<file path="config.mk">
export PLATFORM = ihp-sg13g2
export DESIGN_NAME = i2c_calc_engine
export DESIGN_NICKNAME = d
export VERILOG_FILES = /design/src/rtl/i2c_calc_engine.sv
export SDC_FILE = /design/constraint.sdc
export NUM_CORES = 1
export LEC_CHECK = 0
export BUFFER_PORTS_ARGS = -buffer_cell sg13g2_buf_2
export CAP_MARGIN = 10
export CORE_MARGIN = 30
export CORE_UTILIZATION = 63
export DETAILED_ROUTE_END_ITERATION = 10
export PLACE_DENSITY = 0.81
export SLEW_MARGIN = 40
export SYNTH_ARGS = -nofsm -noshare
export SYNTH_HDL_FRONTEND = slang
export SYNTH_SLANG_ARGS = --single-unit
</file>
<file path="constraint.sdc">
create_clock -name clk -period 2.6 [get_ports clk]
set_input_delay 0.39 -clock clk [delete_from_list [all_inputs] [get_ports clk]]
set_output_delay 0.39 -clock clk [all_outputs]
set_load 0.02 [all_outputs]
</file>
<file path="src/rtl/i2c_calc_engine.sv">
// i2c_calc_engine
// Calculator core that sits behind the I2C target byte interface. A write
// frame (opcode, operand A, operand B, all multi-byte values MSB first)
// starts a computation; I2C reads then return a status byte followed by the
// result, MSB first.
//
// Parameters:
//   WIDTH     operand/result width in bits (multiple of 8, at least 8)
// Ports:
//   clk       system clock
//   rst_n     asynchronous active-low reset
//   wr_valid  strobe: wr_data holds a received write byte
//   wr_data   received byte
//   wr_first  qualifies wr_valid: first data byte of a new write transaction
//   rd_start  strobe: read transaction begins, read pointer returns to 0
//   rd_req    strobe: current rd_data byte consumed, advance read pointer
//   rd_data   registered byte presented for the next read
//   busy      high while a computation is in progress
//   done      one-cycle pulse when a new result becomes valid
module i2c_calc_engine #(
    parameter int WIDTH = 16
) (
    input  logic       clk,
    input  logic       rst_n,
    input  logic       wr_valid,
    input  logic [7:0] wr_data,
    input  logic       wr_first,
    input  logic       rd_start,
    input  logic       rd_req,
    output logic [7:0] rd_data,
    output logic       busy,
    output logic       done
);

    localparam int NBYTES = WIDTH / 8;
    localparam int PW     = $clog2(NBYTES + 2);
    localparam int CW     = (NBYTES > 1) ? $clog2(NBYTES) : 1;
    localparam int IW     = $clog2(WIDTH);

    typedef enum logic [2:0] {
        IDLE,
        GET_A,
        GET_B,
        CALC,
        DONE
    } state_t;

    state_t            state_q, state_d;
    logic [7:0]        opcode_q, opcode_d;
    logic [CW-1:0]     byte_cnt_q, byte_cnt_d;
    logic [WIDTH-1:0]  a_q, a_d;
    logic [WIDTH-1:0]  b_q, b_d;
    logic [WIDTH-1:0]  work_hi_q, work_hi_d;
    logic [WIDTH-1:0]  work_lo_q, work_lo_d;
    logic [IW-1:0]     iter_q, iter_d;
    logic [WIDTH-1:0]  result_q, result_d;
    logic              carry_q, carry_d;
    logic              div0_q, div0_d;
    logic              err_op_q, err_op_d;
    logic              valid_q, valid_d;
    logic              done_q, done_d;
    logic [PW-1:0]     ptr_q, ptr_d;
    logic [7:0]        rd_data_q, rd_data_d;

    logic [WIDTH:0]    sum;
    logic [WIDTH:0]    diff;
    logic [WIDTH:0]    mul_add;
    logic [WIDTH-1:0]  mul_hi_n;
    logic [WIDTH-1:0]  mul_lo_n;
    logic [WIDTH:0]    rem_shift;
    logic              div_ge;
    logic [WIDTH-1:0]  div_rem_n;
    logic [WIDTH-1:0]  div_quo_n;
    logic              last_iter;
    logic [7:0]        status_d;

    // Single-cycle arithmetic plus one step of the iterative multiply and
    // divide. The multiply keeps {work_hi, work_lo} as the partial product
    // with the multiplier shifting out of work_lo; the divide keeps the
    // partial remainder in work_hi and the dividend/quotient in work_lo.
    always_comb begin
        sum       = {1'b0, a_q} + {1'b0, b_q};
        diff      = {1'b0, a_q} - {1'b0, b_q};
        mul_add   = {1'b0, work_hi_q} + (work_lo_q[0] ? {1'b0, a_q} : '0);
        mul_hi_n  = mul_add[WIDTH:1];
        mul_lo_n  = {mul_add[0], work_lo_q[WIDTH-1:1]};
        rem_shift = {work_hi_q, work_lo_q[WIDTH-1]};
        div_ge    = (rem_shift >= {1'b0, b_q});
        div_rem_n = div_ge ? WIDTH'(rem_shift - {1'b0, b_q})
                           : rem_shift[WIDTH-1:0];
        div_quo_n = {work_lo_q[WIDTH-2:0], div_ge};
        last_iter = (iter_q == IW'(WIDTH - 1));
    end

    // Frame reception, computation sequencing and result capture. A first
    // byte always restarts the frame, even in the middle of a computation,
    // so a stale result can never complete after a new frame has begun.
    always_comb begin
        state_d    = state_q;
        opcode_d   = opcode_q;
        byte_cnt_d = byte_cnt_q;
        a_d        = a_q;
        b_d        = b_q;
        work_hi_d  = work_hi_q;
        work_lo_d  = work_lo_q;
        iter_d     = iter_q;
        result_d   = result_q;
        carry_d    = carry_q;
        div0_d     = div0_q;
        err_op_d   = err_op_q;
        valid_d    = valid_q;
        done_d     = 1'b0;

        if (wr_valid && wr_first) begin
            opcode_d   = wr_data;
            byte_cnt_d = '0;
            valid_d    = 1'b0;
            err_op_d   = 1'b0;
            div0_d     = 1'b0;
            state_d    = GET_A;
        end else begin
            case (state_q)
                GET_A: begin
                    if (wr_valid) begin
                        a_d = WIDTH'({a_q, wr_data});
                        if (byte_cnt_q == CW'(NBYTES - 1)) begin
                            byte_cnt_d = '0;
                            state_d    = GET_B;
                        end else begin
                            byte_cnt_d = byte_cnt_q + 1'b1;
                        end
                    end
                end
                GET_B: begin
                    if (wr_valid) begin
                        b_d = WIDTH'({b_q, wr_data});
                        if (byte_cnt_q == CW'(NBYTES - 1)) begin
                            // Iteration registers are primed here so the
                            // first CALC cycle already performs a real step.
                            byte_cnt_d = '0;
                            iter_d     = '0;
                            work_hi_d  = '0;
                            work_lo_d  = (opcode_q == 8'd2) ? b_d : a_q;
                            state_d    = CALC;
                        end else begin
                            byte_cnt_d = byte_cnt_q + 1'b1;
                        end
                    end
                end
                CALC: begin
                    done_d   = 1'b1;
                    carry_d  = 1'b0;
                    div0_d   = 1'b0;
                    err_op_d = 1'b0;
                    case (opcode_q)
                        8'd0: begin
                            result_d = sum[WIDTH-1:0];
                            carry_d  = sum[WIDTH];
                        end
                        8'd1: begin
                            result_d = diff[WIDTH-1:0];
                            carry_d  = diff[WIDTH];
                        end
                        8'd2: begin
                            result_d = mul_lo_n;
                            carry_d  = |mul_hi_n;
                        end
                        8'd3, 8'd4: begin
                            if (b_q == '0) begin
                                div0_d   = 1'b1;
                                result_d = (opcode_q == 8'd3) ? '1 : a_q;
                            end else begin
                                result_d = (opcode_q == 8'd3) ? div_quo_n
                                                              : div_rem_n;
                            end
                        end
                        8'd5: result_d = a_q & b_q;
                        8'd6: result_d = a_q | b_q;
                        8'd7: result_d = a_q ^ b_q;
                        default: begin
                            result_d = '0;
                            err_op_d = 1'b1;
                        end
                    endcase

                    // Iterative operations keep stepping until their final
                    // step; a zero divisor finishes immediately.
                    if (((opcode_q == 8'd2) ||
                         (((opcode_q == 8'd3) || (opcode_q == 8'd4)) && (b_q != '0)))
                        && !last_iter) begin
                        done_d    = 1'b0;
                        result_d  = result_q;
                        carry_d   = carry_q;
                        div0_d    = div0_q;
                        err_op_d  = err_op_q;
                        iter_d    = iter_q + 1'b1;
                        work_hi_d = (opcode_q == 8'd2) ? mul_hi_n : div_rem_n;
                        work_lo_d = (opcode_q == 8'd2) ? mul_lo_n : div_quo_n;
                    end

                    if (done_d) begin
                        valid_d = 1'b1;
                        state_d = DONE;
                    end
                end
                default: ;
            endcase
        end
    end

    // Read pointer and registered read byte. The byte is built from the
    // next-cycle state so rd_data always matches the current pointer and
    // status one cycle after any strobe.
    always_comb begin
        ptr_d = ptr_q;
        if (rd_start) begin
            ptr_d = '0;
        end else if (rd_req && (ptr_q != PW'(NBYTES + 1))) begin
            ptr_d = ptr_q + 1'b1;
        end

        status_d  = {(state_d == CALC), valid_d, 3'b000, err_op_d, div0_d, carry_d};
        rd_data_d = 8'hFF;
        if (ptr_d == '0) begin
            rd_data_d = status_d;
        end
        for (int i = 1; i <= NBYTES; i++) begin
            if (ptr_d == PW'(i)) begin
                rd_data_d = result_d[8*(NBYTES-i) +: 8];
            end
        end
    end

    // State registers.
    always_ff @(posedge clk or negedge rst_n) begin
        if (!rst_n) begin
            state_q    <= IDLE;
            opcode_q   <= '0;
            byte_cnt_q <= '0;
            a_q        <= '0;
            b_q        <= '0;
            work_hi_q  <= '0;
            work_lo_q  <= '0;
            iter_q     <= '0;
            result_q   <= '0;
            carry_q    <= 1'b0;
            div0_q     <= 1'b0;
            err_op_q   <= 1'b0;
            valid_q    <= 1'b0;
            done_q     <= 1'b0;
            ptr_q      <= '0;
            rd_data_q  <= '0;
        end else begin
            state_q    <= state_d;
            opcode_q   <= opcode_d;
            byte_cnt_q <= byte_cnt_d;
            a_q        <= a_d;
            b_q        <= b_d;
            work_hi_q  <= work_hi_d;
            work_lo_q  <= work_lo_d;
            iter_q     <= iter_d;
            result_q   <= result_d;
            carry_q    <= carry_d;
            div0_q     <= div0_d;
            err_op_q   <= err_op_d;
            valid_q    <= valid_d;
            done_q     <= done_d;
            ptr_q      <= ptr_d;
            rd_data_q  <= rd_data_d;
        end
    end

    assign busy    = (state_q == CALC);
    assign done    = done_q;
    assign rd_data = rd_data_q;

endmodule

</file>
==> flow_results.org, run 1 <==
** Run status
- Result of the run :: complete, but fails checks
- Violated checks :: max-fanout violations

** Yosys
- The synthesized netlist contains 39 unique library cells.
- The cell area that synthesis handed to floorplanning was 17,790 um^2.
- For this run, the leading register cell type out of synthesis is sg13g2_dfrbpq_1.
- Count of warnings emitted by yosys :: 1
- FF+latch count, synth :: approximately 110
- Mean cell area of the mapped netlist :: 13.53 um^2
- Of the synthesized area, sequential elements account for 30.57%.
- Post-synthesis cell count :: 1,315
- The number of nets handed over by synthesis was 1,329.

** Die
- The initial utilization of the core area, before any placement, comes to between 60% and 70%.
- Die Ht :: ~230 um
- Measured along the x axis, the die boundary spans 228.0 um.
- Tapcell Cnt :: 0
- 24 I/O pins were placed.
- Cell Rows :: 44
- The floorplan step defined a die boundary enclosing 52,000 um^2.
- Std-Cell Core Area :: approximately 28,000 um^2

** Final layout
- Count of fill cells added during filler insertion :: 1,373
- Final Net Count :: 1,409
- Layout Cells excl Fill :: between 1,000 and 1,500
- Most frequent standard cell in the layout excluding fill and tap cells :: sg13g2_o21ai_1
- Of the cells placed in the final design, the portion with a size suffix greater than 1 is 6.241%.
- Commonest cells after routing, fill and taps aside :: 150 x sg13g2_o21ai_1, 147 x sg13g2_buf_1, 135 x sg13g2_nand2_1, 111 x sg13g2_dfrbpq_1, 106 x sg13g2_a21oi_1
- Compared with the post-synthesis result, the final layout area differs by 6.314%.
- The number of antenna diodes in the final layout is 0.

** Worst setup path
- Nature of the critical path endpoint :: flop
- For the worst setup path, the data required time is between 2000 and 3000 ps.
- The worst setup path is launched from a flop.
- In this run the worst path has a maximum fanout of 8.
- Worst Path Arrival :: about 2700 ps
- Startpoint-to-endpoint class of the critical path :: flop to flop

** Timing
- The worst path in the final design needs a cycle of between 2000 and 3000 ps, including I/O delays and setup.
- Max Transition Viols Final :: 0
- Maximum clock frequency :: approximately 400 MHz
- At the pin with the least slew margin, the transition time is 711.1 ps.
- The number of max-fanout violations in the final report came to 1.
- Across the routed clock network, the largest skew measured is about 6 ps.
- Final worst-path cycle share :: a little over nine tenths
- The worst pin sits at a relative slew slack of between 70% and 80%.
- Number of endpoints failing setup at the final stage :: 0
- Setup TNS after final layout :: 0 ps
- Setup repair after global routing could not meet its margin everywhere.
- The number of hold violations in the final report came to 0.

** Global routing
- The number of antenna violations at the first check in global routing is 0.
- Wire length of the first global-routing pass :: 65,560 um
- Total grt overflow :: 0
- Pin count of the biggest net entering global routing :: 17
- Number of global-route vias before repair :: approximately 9,600
- Global-route total usage across every layer :: a little over a tenth

** Detailed routing
- Detailed routing placed a total of 4658 um of wire on Metal4.
- DRT Pass-1 Iters :: 5
- Final antenna-violating net count :: 0
- Total routed wirelength :: 43,150 um
- Wirelength per Cell :: 30.95 um
- Average via count per standard cell :: between 7 and 8
- After detailed routing, the wire length on Metal2 is 19,440 um.
- Number of design rule violations left after detail routing :: 0
- Summed over all nets, wire length on Metal3 after detailed routing comes to around 19,000 um.
- The detailed router finished its first iteration with about 1,000 violations.
- Via count :: around 10,000

** Place
- The number of placed instances, taps included, is 1,370.
- Final GP Congestion :: around 0.55
- DP HPWL :: 34,100 um
- During placement, the flow inserted port buffers numbering 23.

** Clocking
- Buffers inserted to repair hold after CTS numbered 0.
- Insertion delay of the later-clocked pin in the worst-skew pair :: around 310 ps
- CTS HTree Levels :: 4
- The clock drives roughly 110 sinks.
- Buffers inserted during clock tree synthesis total 17.
- Clock slew seen by the registers of the worst setup and hold paths :: about 30 ps
- In this run the clock root is driven by a sg13g2_buf_8.
- TritonCTS clock tree :: done
- Counting along the longest clock path gives a buffer depth of 2.

** Run
- Max-cap violations in this run came to 0.

** Hold path
- The tightest min-delay check is of the primary input to flop type.

** Power and ir drop
- Power density cells :: 513.4 nW/um^2
- IR analysis of the VDD net gives a maximum drop of 16.93 mV.
- Total leakage power :: approximately 670 nW
-- stage by stage --
| stage | cell area [um^2] | utilization [%] | setup slack [ps] | hold slack [ps] | power, mW |
|---|---|---|---|---|---|
| detailed placement | 18070 | 64.86 | 88.90 | 281.7 | 8.075 |
| CTS | 18830 | 67.57 | 76.05 | 230.9 | 9.537 |
| finish | 18910 | 67.88 | 78.17 | 255.9 | 9.708 |
| floorplan | 17790 | - | 548.3 | 261.7 | 6.977 |
| global placement | 18070 | 64.86 | 197.3 | 272.3 | 7.977 |
| global route | 18910 | 67.88 | -41.97 | 237.6 | 10.26 |
-- path summary, 6_finish.rpt --
kind | endpoint | cells after the start | slack [ps] | from
hold reg to reg | iter_q[2] | 1 | 290 | iter_q[2]
max in group asynchronous | result_q[12] | 4 | 1470 | rst_n
min in group asynchronous | opcode_q[6] | 1 | 340 | rst_n
hold / removal | byte_cnt_q | 2 | 260 | wr_first
setup / recovery | rd_data[7] | 13 | 80 | work_hi_q[4]
setup reg to reg | rd_data[7] | 13 | 80 | work_hi_q[4]
-- per-layer routing --
layer   track usage (%)  share of wire [%]  vias up
Metal5                0               0.63        -
Metal3            17.21                 44      684
Metal4           0.8716                 11       38
Metal2            26.87                 45     4715
Metal1                -                  -     4847
-- state kept, by name, summed over array words and instances, names as in the netlist --
| signal | flops |
|---|---|
| a_q | 16 |
| b_q | 16 |
| byte_cnt_q | 1 |
| carry_q | 1 |
| div0_q | 1 |
| done | 1 |
| err_op_q | 1 |
| iter_q | 4 |
| opcode_q | 8 |
| ptr_q | 2 |
| rd_data | 8 |
| result_q | 16 |
| state_q | 3 |
| valid_q | 1 |
| work_hi_q | 16 |
| work_lo_q | 16 |
-- critical path, stage by stage, from the launching register on --
cell and delay, ps:
sg13g2_dfrbpq_1 260, sg13g2_xnor2_1 180, sg13g2_nand4_1 150, sg13g2_a21o_2 170, sg13g2_a221oi_1 220, sg13g2_a221oi_1 200, sg13g2_nor3_1 150, sg13g2_o21ai_1 90
sg13g2_and2_2 160, sg13g2_nor2_1 90, sg13g2_xnor2_1 150, sg13g2_o21ai_1 290, sg13g2_nand3b_1 150, sg13g2_a22oi_1 110
-- Yosys cell counts (13+ instances only) --
master | n | area share, %
sg13g2_a21o_1 | 27 | 1.9
sg13g2_a21oi_1 | 107 | 5.5
sg13g2_a221oi_1 | 41 | 3.3
sg13g2_a22oi_1 | 33 | 2.0
sg13g2_and2_1 | 21 | 1.1
sg13g2_buf_1 | 93 | 3.8
sg13g2_buf_2 | 25 | 1.3
sg13g2_buf_4 | 15 | 1.2
sg13g2_dfrbpq_1 | 111 | 31
sg13g2_inv_1 | 54 | 1.7
sg13g2_mux2_1 | 49 | 5.0
sg13g2_mux4_1 | 17 | 3.6
sg13g2_nand2_1 | 135 | 5.5
sg13g2_nand2b_1 | 39 | 2.0
sg13g2_nand3_1 | 43 | 2.2
sg13g2_nand4_1 | 23 | 1.4
sg13g2_nor2_1 | 101 | 4.1
sg13g2_nor2b_1 | 35 | 1.8
sg13g2_nor3_1 | 26 | 1.3
sg13g2_nor4_1 | 16 | 0.98
sg13g2_o21ai_1 | 150 | 7.7
sg13g2_or2_1 | 14 | 0.71
sg13g2_xnor2_1 | 76 | 6.2
sg13g2_xor2_1 | 13 | 1.1
-- what timing repair did --
item / in CTS / in global routing
endpoints found under the hold margin: 0 / 0
setup buffers: 0 / 6
gates resized for setup: 0 / 8
setup endpoints to repair: 0 / 11
-- kinds of logic (layout without fill, tap and decap cells) --
| kind of cell | Yosys count | count (layout) | synth area share [%] |
|---|---|---|---|
| compound gates | 361 | 361 | 20.64 |
| buf+inv | 196 | 275 | 8.864 |
| flops | 111 | 111 | 30.57 |
| simple gates | 492 | 492 | 24.02 |
| mux | 66 | 66 | 8.640 |
| xor+xnor | 89 | 89 | 7.263 |
-- report_power, final --
group          total (mW)  switching [mW]  internal (mW)
combinational        4.74            2.83           1.91
clock                1.41           0.492          0.923
sequential           3.55           0.446           3.11
total                9.71            3.76           5.94
-- final cells by class --
cell class                      instances  area [um^2]  area share, %
Inverter                               57        315.7          1.669
Clock inverter                          1        5.443        0.02878
Sequential cell                       111         5438          28.75
Multi-Input combinational cell       1008        10790          57.06
Timing Repair Buffer                  200         1613          8.529
Clock buffer                           17        749.3          3.962
(Power assumes the default switching activity.)
==> run 2, diff against run 1 <==
Settings changed: ABC_AREA set to 1, PLACE_DENSITY 0.81 to 0.82.
==> run 2 against run 1 <==
The run still ends with max-fanout violations unresolved. Cell area down 7.0%. Critical path depth grew 14. Core utilization up 1.2 points. Register-to-register slack lost 20 ps. Count of clock-buffer cells in the layout is the same. Routed wire length is 7.4% lower. Die area fell by 6.4%. Critical path type unchanged. Clock skew fell by 3.0 ps. Setup slack lost 16 ps. Via count fell by 4.1%. First-iteration DRC count fell by 21%.
==> flow_results.org, run 2 <==
** Final layout
- Final Net Count :: 1,486 (+5.5%)
- Finished Core Util :: 69.09% (+1.2 points)
- The share of final-layout standard cells stronger than drive strength 1 came to 10.33% (+4.1 points).
- Diode count :: 0 (unchanged)
- The finished layout cell area came to 17,590 um^2 (-7.0%).
- The layout filler cell count is 1,320 (-3.9%).
- Most frequent standard cell in the layout excluding fill and tap cells :: sg13g2_nand2_1
- The top cell types in the final layout, fill and taps aside, are 272 x sg13g2_nand2_1, 165 x sg13g2_inv_1, 127 x sg13g2_buf_1, 122 x sg13g2_o21ai_1, 121 x sg13g2_nor2_1.
- Growth of design area from synthesis to finish :: 8.194%

** Detailed routing
- The detail-routed via count per cell came to 6.702 (-9.2%).
- The number of nets with antenna violations after routing was 0 (unchanged).
- Wirelength per Cell :: 27.16 um (-12%)
- The total number of vias came to 9,859 (-4.1%).
- The detailed-route DRC error count was 0 (unchanged).
- Total routed wirelength :: 39,950 um (-7.4%)
- Drt first-iter violations :: 807 (-21%)
- The first-pass detailed-route iteration total came to 5 (unchanged).

** Hold path
- The tightest min-delay check is of the primary input to async pin type.

** Timing
- Shortest period the worst path allows :: 2538 ps (+15.96 ps)
- Max Transition Viols Final :: 0 (unchanged)
- The number of hold violations in the final report came to 0 (unchanged).
- The clock skew after layout came to 3.094 ps (-3.009 ps).
- The total negative setup slack came to 0 ps (unchanged).
- The relative slew slack is 82.59% (+11 points).
- Pins over their fanout limit :: 1 (unchanged)
- The top achievable clock speed was 394.0 MHz (-0.63%).
- The total setup violations reported at the end of the flow came to 0 (unchanged).
- The final cycle utilization of the critical path came to 97.61% (+0.61 points).
- Setup repair after global routing missed its margin :: yes
- Slew at the pin closest to its max-slew limit :: 436.6 ps (-274.5 ps)
- Worst Hold Slack :: 279.8 ps (+23.81 ps)

** Yosys
- The xor/xnor cell area share of the yosys netlist was 3.305% (-4.0 points).
- Mean cell area of the mapped netlist :: 11.93 um^2 (-12%)
- Synth top area cells :: sg13g2_dfrbpq_1 33%, sg13g2_nand2_1 13%, sg13g2_o21ai_1 6.8%
- The multiplexer area fraction after synthesis was 0% (-8.6 points).
- Net count of the mapped netlist :: 1,376 (+3.5%)
- The yosys synthesis warning count was 1 (unchanged).
- Combinational family with the most area after synthesis :: simple AND/OR/NAND/NOR gates
- Number of different library cells in the post-synthesis netlist :: 35 (-10%)
- sg13g2_nand2_1 is the most common cell in the netlist.
- The area share of the largest cell type after synthesis was 33.46% (+2.9 points).
- The instance count of the mapped netlist is 1,362 (+3.6%).
- The compound-cell area share of the yosys netlist was 18.12% (-2.5 points).
- Of all cell types, the one taking the most synthesized area is sg13g2_dfrbpq_1.
- The number of storage elements in the synthesis netlist was 111 (unchanged).
- By count the netlist is led by 302 x sg13g2_nand2_1, 166 x sg13g2_inv_1, 124 x sg13g2_nor2_1, 122 x sg13g2_o21ai_1, 114 x sg13g2_a21oi_1.
- Synthesized cell area :: 16,250 um^2 (-8.6%)
- The sequential fraction of the synthesis area came to 33.46% (+2.9 points).
- The simple logic cell fraction of the synthesized area came to 33.17% (+9.1 points).
- In the synthesized netlist the dominant register cell turns out to be sg13g2_dfrbpq_1.

** Power and ir drop
- The clock network fraction of total power was 14.2% (-0.4 points).
- The largest vdd supply drop is 34.03 mV (+100%).
- Psw :: 4.000 mW (+6.2%)
- Int Power :: 5.969 mW (+0.44%)
- Total leakage power :: 582.3 nW (-13%)
- The proportion of total power due to net switching was 40.12% (+1.3 points).
- Total design power :: 9.969 mW (+2.7%)
- The relative contribution of combinational cells to total power was 48.9% (about the same).
- The cell area power density was 566.9 nW/um^2 (+10%).
- The sequential group share of total power was 36.9% (+0.3 points).

** Clocking
- Clock root cell :: sg13g2_buf_8
- Clock slew seen by the registers of the worst setup and hold paths :: 30 ps (about the same)
- TritonCTS built the clock tree.
- The total of hold buffers inserted after clock tree synthesis came to 0 (unchanged).
- Number of buffers created by CTS :: 17 (unchanged)
- The maximum buffer depth of the clock tree came to 2 (unchanged).
- Number of clock sinks :: 111 (unchanged)
- The number of levels in the clock H-tree is 4 (unchanged).
- The clock latency on the worst-skew pair is 300 ps (about the same).

** Worst setup path
- Among all stages on the critical path, the largest delay is contributed by sg13g2_dfrbpq_2.
- Startpoint-to-endpoint class of the critical path :: flop to flop
- STA classifies the critical path endpoint as a flop.
- Crit-path max FO :: 7 (-1)
- Required time of the worst setup path :: 2780 ps (about the same)
- The cell that appears most often on the critical path is sg13g2_nand2_2.
- Biggest cell delay along the critical path :: 220 ps (-70 ps)
- Among cell families on the critical path, the largest total delay comes from simple AND/OR/NAND/NOR gates.
- STA classifies the critical path startpoint as a flop.
- The combined buffer and inverter count along the critical path came to 2 (+2).
- Worst Path Arrival :: 2720 ps (+30 ps)

** Run
- The max-cap violation count was 0 (unchanged).

** Die
- Die footprint :: 48,670 um^2 (-6.4%)
- Initial core utilization :: 63.86% (about the same)
- The die boundary height was 220.6 um (-3.3%).
- Std-Cell Core Area :: 25,450 um^2 (-8.6%)
- The count of standard-cell rows came to 42 (-4.5%).
- I/O pin total :: 24 (unchanged)
- Tapcell Cnt :: 0 (unchanged)
- The horizontal die dimension is 220.6 um (-3.3%).

** Place
- The estimated wirelength of the detail-placed design came to 31,860 um (-6.6%).
- Number of input and output port buffers inserted :: 23 (unchanged)
- Placed Instance Area :: 16,390 um^2 (-9.3%)
- The final weighted congestion in routability-driven placement was 0.5838 (+5.5%).

** Run status
- Violated checks :: max-fanout violations
- Result of the run :: complete, but fails checks

** Global routing
- Metal4 usage :: 1.095% (+0.22 points)
- The sum of overflow across all layers after global routing is 0 (unchanged).
- Antenna violations before repair :: 0 (unchanged)
- The Metal3 usage was 16.82% (-0.39 points).
- The largest net degree at the start of global routing was 17 (unchanged).
- Number of global-route vias before repair :: 9,136 (-4.5%)
- The Metal2 routing resource usage after global routing is 26.17% (-0.70 points).
- The global-route total usage across every layer was 10.75% (-0.21 points).
- Wire length of the first global-routing pass :: 60,630 um (-7.5%)
- Busiest grt layer :: Metal2
[run 2: cell types whose count changed after synthesis, sizes merged, moves of 17 or more]
cell | before | now
nand2 | 136 | 336
inv | 57 | 170
buf | 139 | 76
mux2 | 49 | 0
xnor2 | 76 | 30
a221oi | 41 | 12
o21ai | 150 | 122
a21o | 28 | 2
nand3 | 43 | 66
nor2 | 104 | 127
mux4 | 17 | 0
[run 2: worst reg2reg max path, stage by stage, from the launching register on]
cell,delay (ps)
sg13g2_dfrbpq_2,220
sg13g2_inv_4,40
sg13g2_nor2_2,40
sg13g2_o21ai_1,160
sg13g2_nand2_2,70
sg13g2_nand2_2,50
sg13g2_nand2_2,50
sg13g2_nand3_1,60
sg13g2_nand3_1,90
sg13g2_nand2_2,50
sg13g2_nand3_1,120
sg13g2_nand2_2,60
sg13g2_nand3_1,110
sg13g2_nand2_2,60
sg13g2_nand3_1,110
sg13g2_nand2_2,60
sg13g2_nand3_1,140
sg13g2_nand2_2,60
sg13g2_nand3_1,90
sg13g2_nand2_2,130
sg13g2_buf_8,120
sg13g2_nand2b_1,60
sg13g2_o21ai_1,90
sg13g2_nand2_1,120
sg13g2_nand2_2,50
sg13g2_nand2_2,80
sg13g2_nand3_1,70
sg13g2_a21oi_1,70
[run 2: worst paths after layout]
path,from,endpoint,slack [ps],cells past startpoint
min in group clk,iter_q[2],iter_q[2],280,2
worst min register to register,iter_q[2],iter_q[2],280,2
worst max register to register,b_q[1],rd_data[5],60,27
worst max-delay path,b_q[1],rd_data[5],60,27
max in group asynchronous,rst_n,rd_data[5],1530,4
worst min-delay path,rst_n,state_q[0],280,1
[run 2: cells by family (layout without fill, tap and decap cells)]
kind of cell	count (synthesis)	in the layout
AO/OA/AOI/OAI	304	304
XOR/XNOR	37	37
buffers and inverters	248	357
flip-flops	111	111
AND/OR/NAND/NOR	662	662
[run 2: layout make-up]
cell class	count	area (um^2)	area share, %
sequential	111	5447	30.97
inverter	170	950.7	5.407
timing repair buffer	169	1415	8.048
clock buffer	17	749.3	4.261
clock inverter	1	5.443	0.03095
multi-input combinational	1003	9018	51.28
[run 2: what timing repair did]
item | 4_1_cts | 5_1_grt
gates resized for setup | 1 | 59
endpoints found under the setup margin | 8 | 30
pin swaps | 0 | 19
setup buffers | 0 | 24
gates cloned | 0 | 0
[run 2: per-stage QoR]
step,instances,worst slack (ps)
after floorplan,1362,450.4
after global placement,1429,30.99
after detailed placement,1429,-23.47
after CTS,1447,38.00
after global routing,1471,-149.7
final,1471,62.22
[run 2: power by group through the flow]
stage               Sequential, mW  Combinational [mW]  Clock, mW
floorplan                     3.46                3.71          0
global placement              3.66                4.36          0
detailed placement            3.67                4.47          0
CTS                           3.65                4.53       1.43
global route                  3.72                5.36       1.48
finish                        3.68                4.88       1.42
[run 2: per-layer routing]
metal	wire, um	part of all wire [%]	vias up
Metal5	220	0.55	-
Metal4	4781	12	30
Metal3	17260	43	672
Metal2	17690	44	4446
Metal1	-	-	4711
==> run 3, diff against run 2 <==
Settings changed: CAP_MARGIN 10 to not set, GPL_TIMING_DRIVEN set to 0.
==> run 3 against run 2 <==
The run ends with max-fanout violations, negative setup slack unresolved. Routed wire length rose by 21%. Largest cell class unchanged. Sequential cell count is the same. Largest power group unchanged. Register-to-register slack got worse by 270 ps. Worst hold slack gained 5.0 ps. Power is 11% higher. First-iteration DRC count up 24%. Clock skew rose by 1.8 ps. Via count rose by 13%.
==> flow_results.org, run 3 (synthesis results as in run 2) <==
** Global routing
- The largest net degree at the start of global routing came to 17 (unchanged).
- Wire length of the first global-routing pass :: 70,810 um (+17%)
- The sum of overflow across all layers after global routing was 0 (unchanged).
- Number of global-route vias before repair :: 10,164 (+11%)
- The global-route total usage across every layer is 12.86% (+2.1 points).
- Antenna violations before repair :: 0 (unchanged)

** Hold path
- Hold endpoint :: ptr_q[0]
- Depth of the worst hold-timing path :: 3
- Min-Delay Path Class :: primary input to flop
- Beginning of the worst hold path :: rd_start

** Timing
- The top achievable clock speed is 355.6 MHz (-9.8%).
- The number of max-fanout violations in the final report is 1 (unchanged).
- The total setup violations reported at the end of the flow is 26 (+26).
- Slew at the pin closest to its max-slew limit :: 607.7 ps (+171.1 ps)
- Setup TNS after final layout :: -2605 ps (-2605 ps)
- Setup repair after global routing could not meet its margin everywhere.
- Shortest period the worst path allows :: 2812 ps (+274.6 ps)
- Worst slew margin relative to its limit :: 75.76% (-6.8 points)
- Final worst-path cycle share :: 108.2% (+11 points)
- Fin. Hold Viols :: 0 (unchanged)
- The final worst-path setup slack came to -212.4 ps (-274.6 ps).
- The clock skew after layout was 4.860 ps (+1.765 ps).
- Max Transition Viols Final :: 0 (unchanged)

** Place
- The estimated wirelength of the detail-placed design was 35,600 um (+12%).
- Number of input and output port buffers inserted :: 23 (unchanged)
- The minimum setup slack after placement is -598.4 ps (-574.9 ps).
- The final weighted congestion in routability-driven placement was 0.5678 (-2.7%).
- The placed cell count came to 1,457 (+2.0%).
- Placed Instance Area :: 16,980 um^2 (+3.6%)

** Worst setup path
- The most numerous cell type found on the critical path is sg13g2_buf_1.
- Worst reg2reg path endpoint :: rd_data[3]
- Biggest cell delay along the critical path :: 180 ps (-40 ps)
- The endpoint required time on the critical path was 2780 ps (about the same).
- Kind of cell adding the most delay to the critical path :: buffers and inverters
- On the critical path, the stage with the largest delay is an instance of sg13g2_dfrbpq_1.
- The worst setup path is captured at a flop.
- Worst Path Arrival :: 2990 ps (+270 ps)
- STA classifies the critical path startpoint as a flop.
- Slack of the worst reg-to-reg path :: -210 ps (-270 ps)
- Cell depth of the worst flop-to-flop path :: 32 (+19%)
- Total buffers and inverters traversed by the critical path :: 21 (+19)
- The worst register-to-register path begins at b_q[1].
- The worst-path maximum fanout is 3 (-4).
- The worst setup path is of the flop to flop kind.

** Final layout
- The number of nets in the layout is 1,652 (+11%).
- Fraction of final layout cells sized beyond drive strength 1 :: 12.83% (+2.5 points)
- Growth of design area from synthesis to finish :: 19.46%
- Commonest cells after routing, fill and taps aside :: 263 x sg13g2_nand2_1, 255 x sg13g2_buf_1, 163 x sg13g2_inv_1, 122 x sg13g2_o21ai_1, 120 x sg13g2_nor2_1
- The number of standard cells in the final layout excluding fillers was 1,637 (+11%).
- The finished layout cell area came to 19,420 um^2 (+10%).
- Leaving out fill and tap cells, the most frequent cell in the layout is sg13g2_nand2_1.
- The share of the core filled with cells came to 76.28% (+7.2 points).
- The final antenna diode count was 0 (unchanged).

** Die
- The die footprint came to 48,670 um^2 (unchanged).
- The count of boundary I/O pins came to 24 (unchanged).
- The horizontal die dimension is 220.6 um (unchanged).
- The die boundary height came to 220.6 um (unchanged).
- The effective utilization at floorplan is 63.86% (unchanged).
- The count of standard-cell rows came to 42 (unchanged).
- The number of well-tap cells placed is 0 (unchanged).
- Std-Cell Core Area :: 25,450 um^2 (unchanged)

** Power and ir drop
- The relative contribution of combinational cells to total power came to 55.4% (+6.5 points).
- The internal cell power is 6.570 mW (+10%).
- The proportion of total power due to net switching was 40.88% (+0.76 points).
- The clock network fraction of total power came to 13.0% (-1.2 points).
- Peak supply drop :: 15.06 mV (-56%)
- Sequential group share of total power :: 31.7% (-5.2 points)
- Total leakage power :: 502.9 nW (-14%)
- The switching power of the nets came to 4.543 mW (+14%).
- The cell area power density came to 572.4 nW/um^2 (+0.96%).

** Detailed routing
- Wirelength per Cell :: 29.52 um (+8.7%)
- The final wirelength is 48,330 um (+21%).
- Drt first-iter violations :: 1,004 (+24%)
- The detailed-route DRC error count came to 0 (unchanged).
- The first-pass detailed-route iteration total was 5 (unchanged).
- Average via count per standard cell :: 6.792 (+1.3%)
- Final antenna-violating net count :: 0 (unchanged)
- The total number of vias came to 11,118 (+13%).

** Run
- The max-cap violation count is 0 (unchanged).

** Clocking
- The clock input transition at the sequential cells of the worst setup and hold paths was 30 ps (about the same).
- The number of levels in the clock H-tree came to 4 (unchanged).
- Insertion delay of the later-clocked pin in the worst-skew pair :: 310 ps (about the same)
- Clock Tree Buf Depth :: 2 (unchanged)
- Number of buffers created by CTS :: 17 (unchanged)
- TritonCTS clock tree :: done
- The cell sitting at the root of the clock tree is a sg13g2_buf_8.
- The clock sink total was 111 (unchanged).

** Run status
- Result of the run :: complete, but fails checks
- The final reports fail on max-fanout violations, negative setup slack.
[run 3: cell count changes in the layout (fill, tap and decap cells not counted), sizes merged]
cell | before | now
dlygate4sd2 | 0 | 2
buf | 186 | 350
[run 3: final cells by class]
cell class,count,area [um^2]
buffer,76,934.4
sequential,111,5447
timing repair buffer,259,2205
fill,1180,6037
multi-input combinational,1003,9110
clock buffer,17,749.3
inverter,170,965.3
clock inverter,1,5.443
[run 3: power groups by stage]
stage / logic, mW / registers, mW / clock network [mW]
after global routing: 6.59 / 3.56 / 1.50
after global placement: 4.77 / 3.50 / 0
final: 6.15 / 3.52 / 1.44
after CTS: 5.52 / 3.50 / 1.44
after detailed placement: 5.00 / 3.50 / 0
after floorplan: 3.71 / 3.46 / 0
[run 3: through the flow]
stage	hold slack (ps)	total power [mW]
2_1_floorplan	259.5	7.168
3_3_place_gp	269.8	8.272
3_5_place_dp	278.1	8.502
4_1_cts	257.1	10.46
5_1_grt	244.9	11.64
6_report	284.8	11.11
[run 3: timing repair]
| item | CTS | global route |
|---|---|---|
| endpoints found under the setup margin | 61 | 58 |
| pin swaps | 14 | 42 |
| setup buffers | 143 | 66 |
| hold buffers | 0 | 0 |
| gates resized for setup | 33 | 73 |
[run 3: worst max-delay path by stage]
stage | start | end | slack (ps) | depth (start not counted)
floorplan | b_q[0] | rd_data[5] | 450 | 27
global placement | b_q[5] | rd_data[0] | -420 | 14
detailed placement | b_q[6] | rd_data[4] | -600 | 17
CTS | b_q[1] | rd_data[2] | 0.2 | 29
global route | b_q[1] | rd_data[4] | -290 | 30
finish | b_q[1] | rd_data[3] | -210 | 32
[run 3: worst register-to-register path, delay by kind of cell, from the launching register on]
family,cells,stage delay [ps]
xor+xnor,1,160
buf+inv,21,1640
compound gates,5,410
flops,1,180
simple gates,5,310
[run 3: metal layers]
metal   share of wire [%]  GRT usage [%]  up-vias  wire length (um)
Metal1                  -              -     5059                 -
Metal2                 41          29.07     5057             19890
Metal3                 42          20.06      933             20490
Metal4                 15          3.536       69              7422
Metal5                1.1        0.08585        -               519
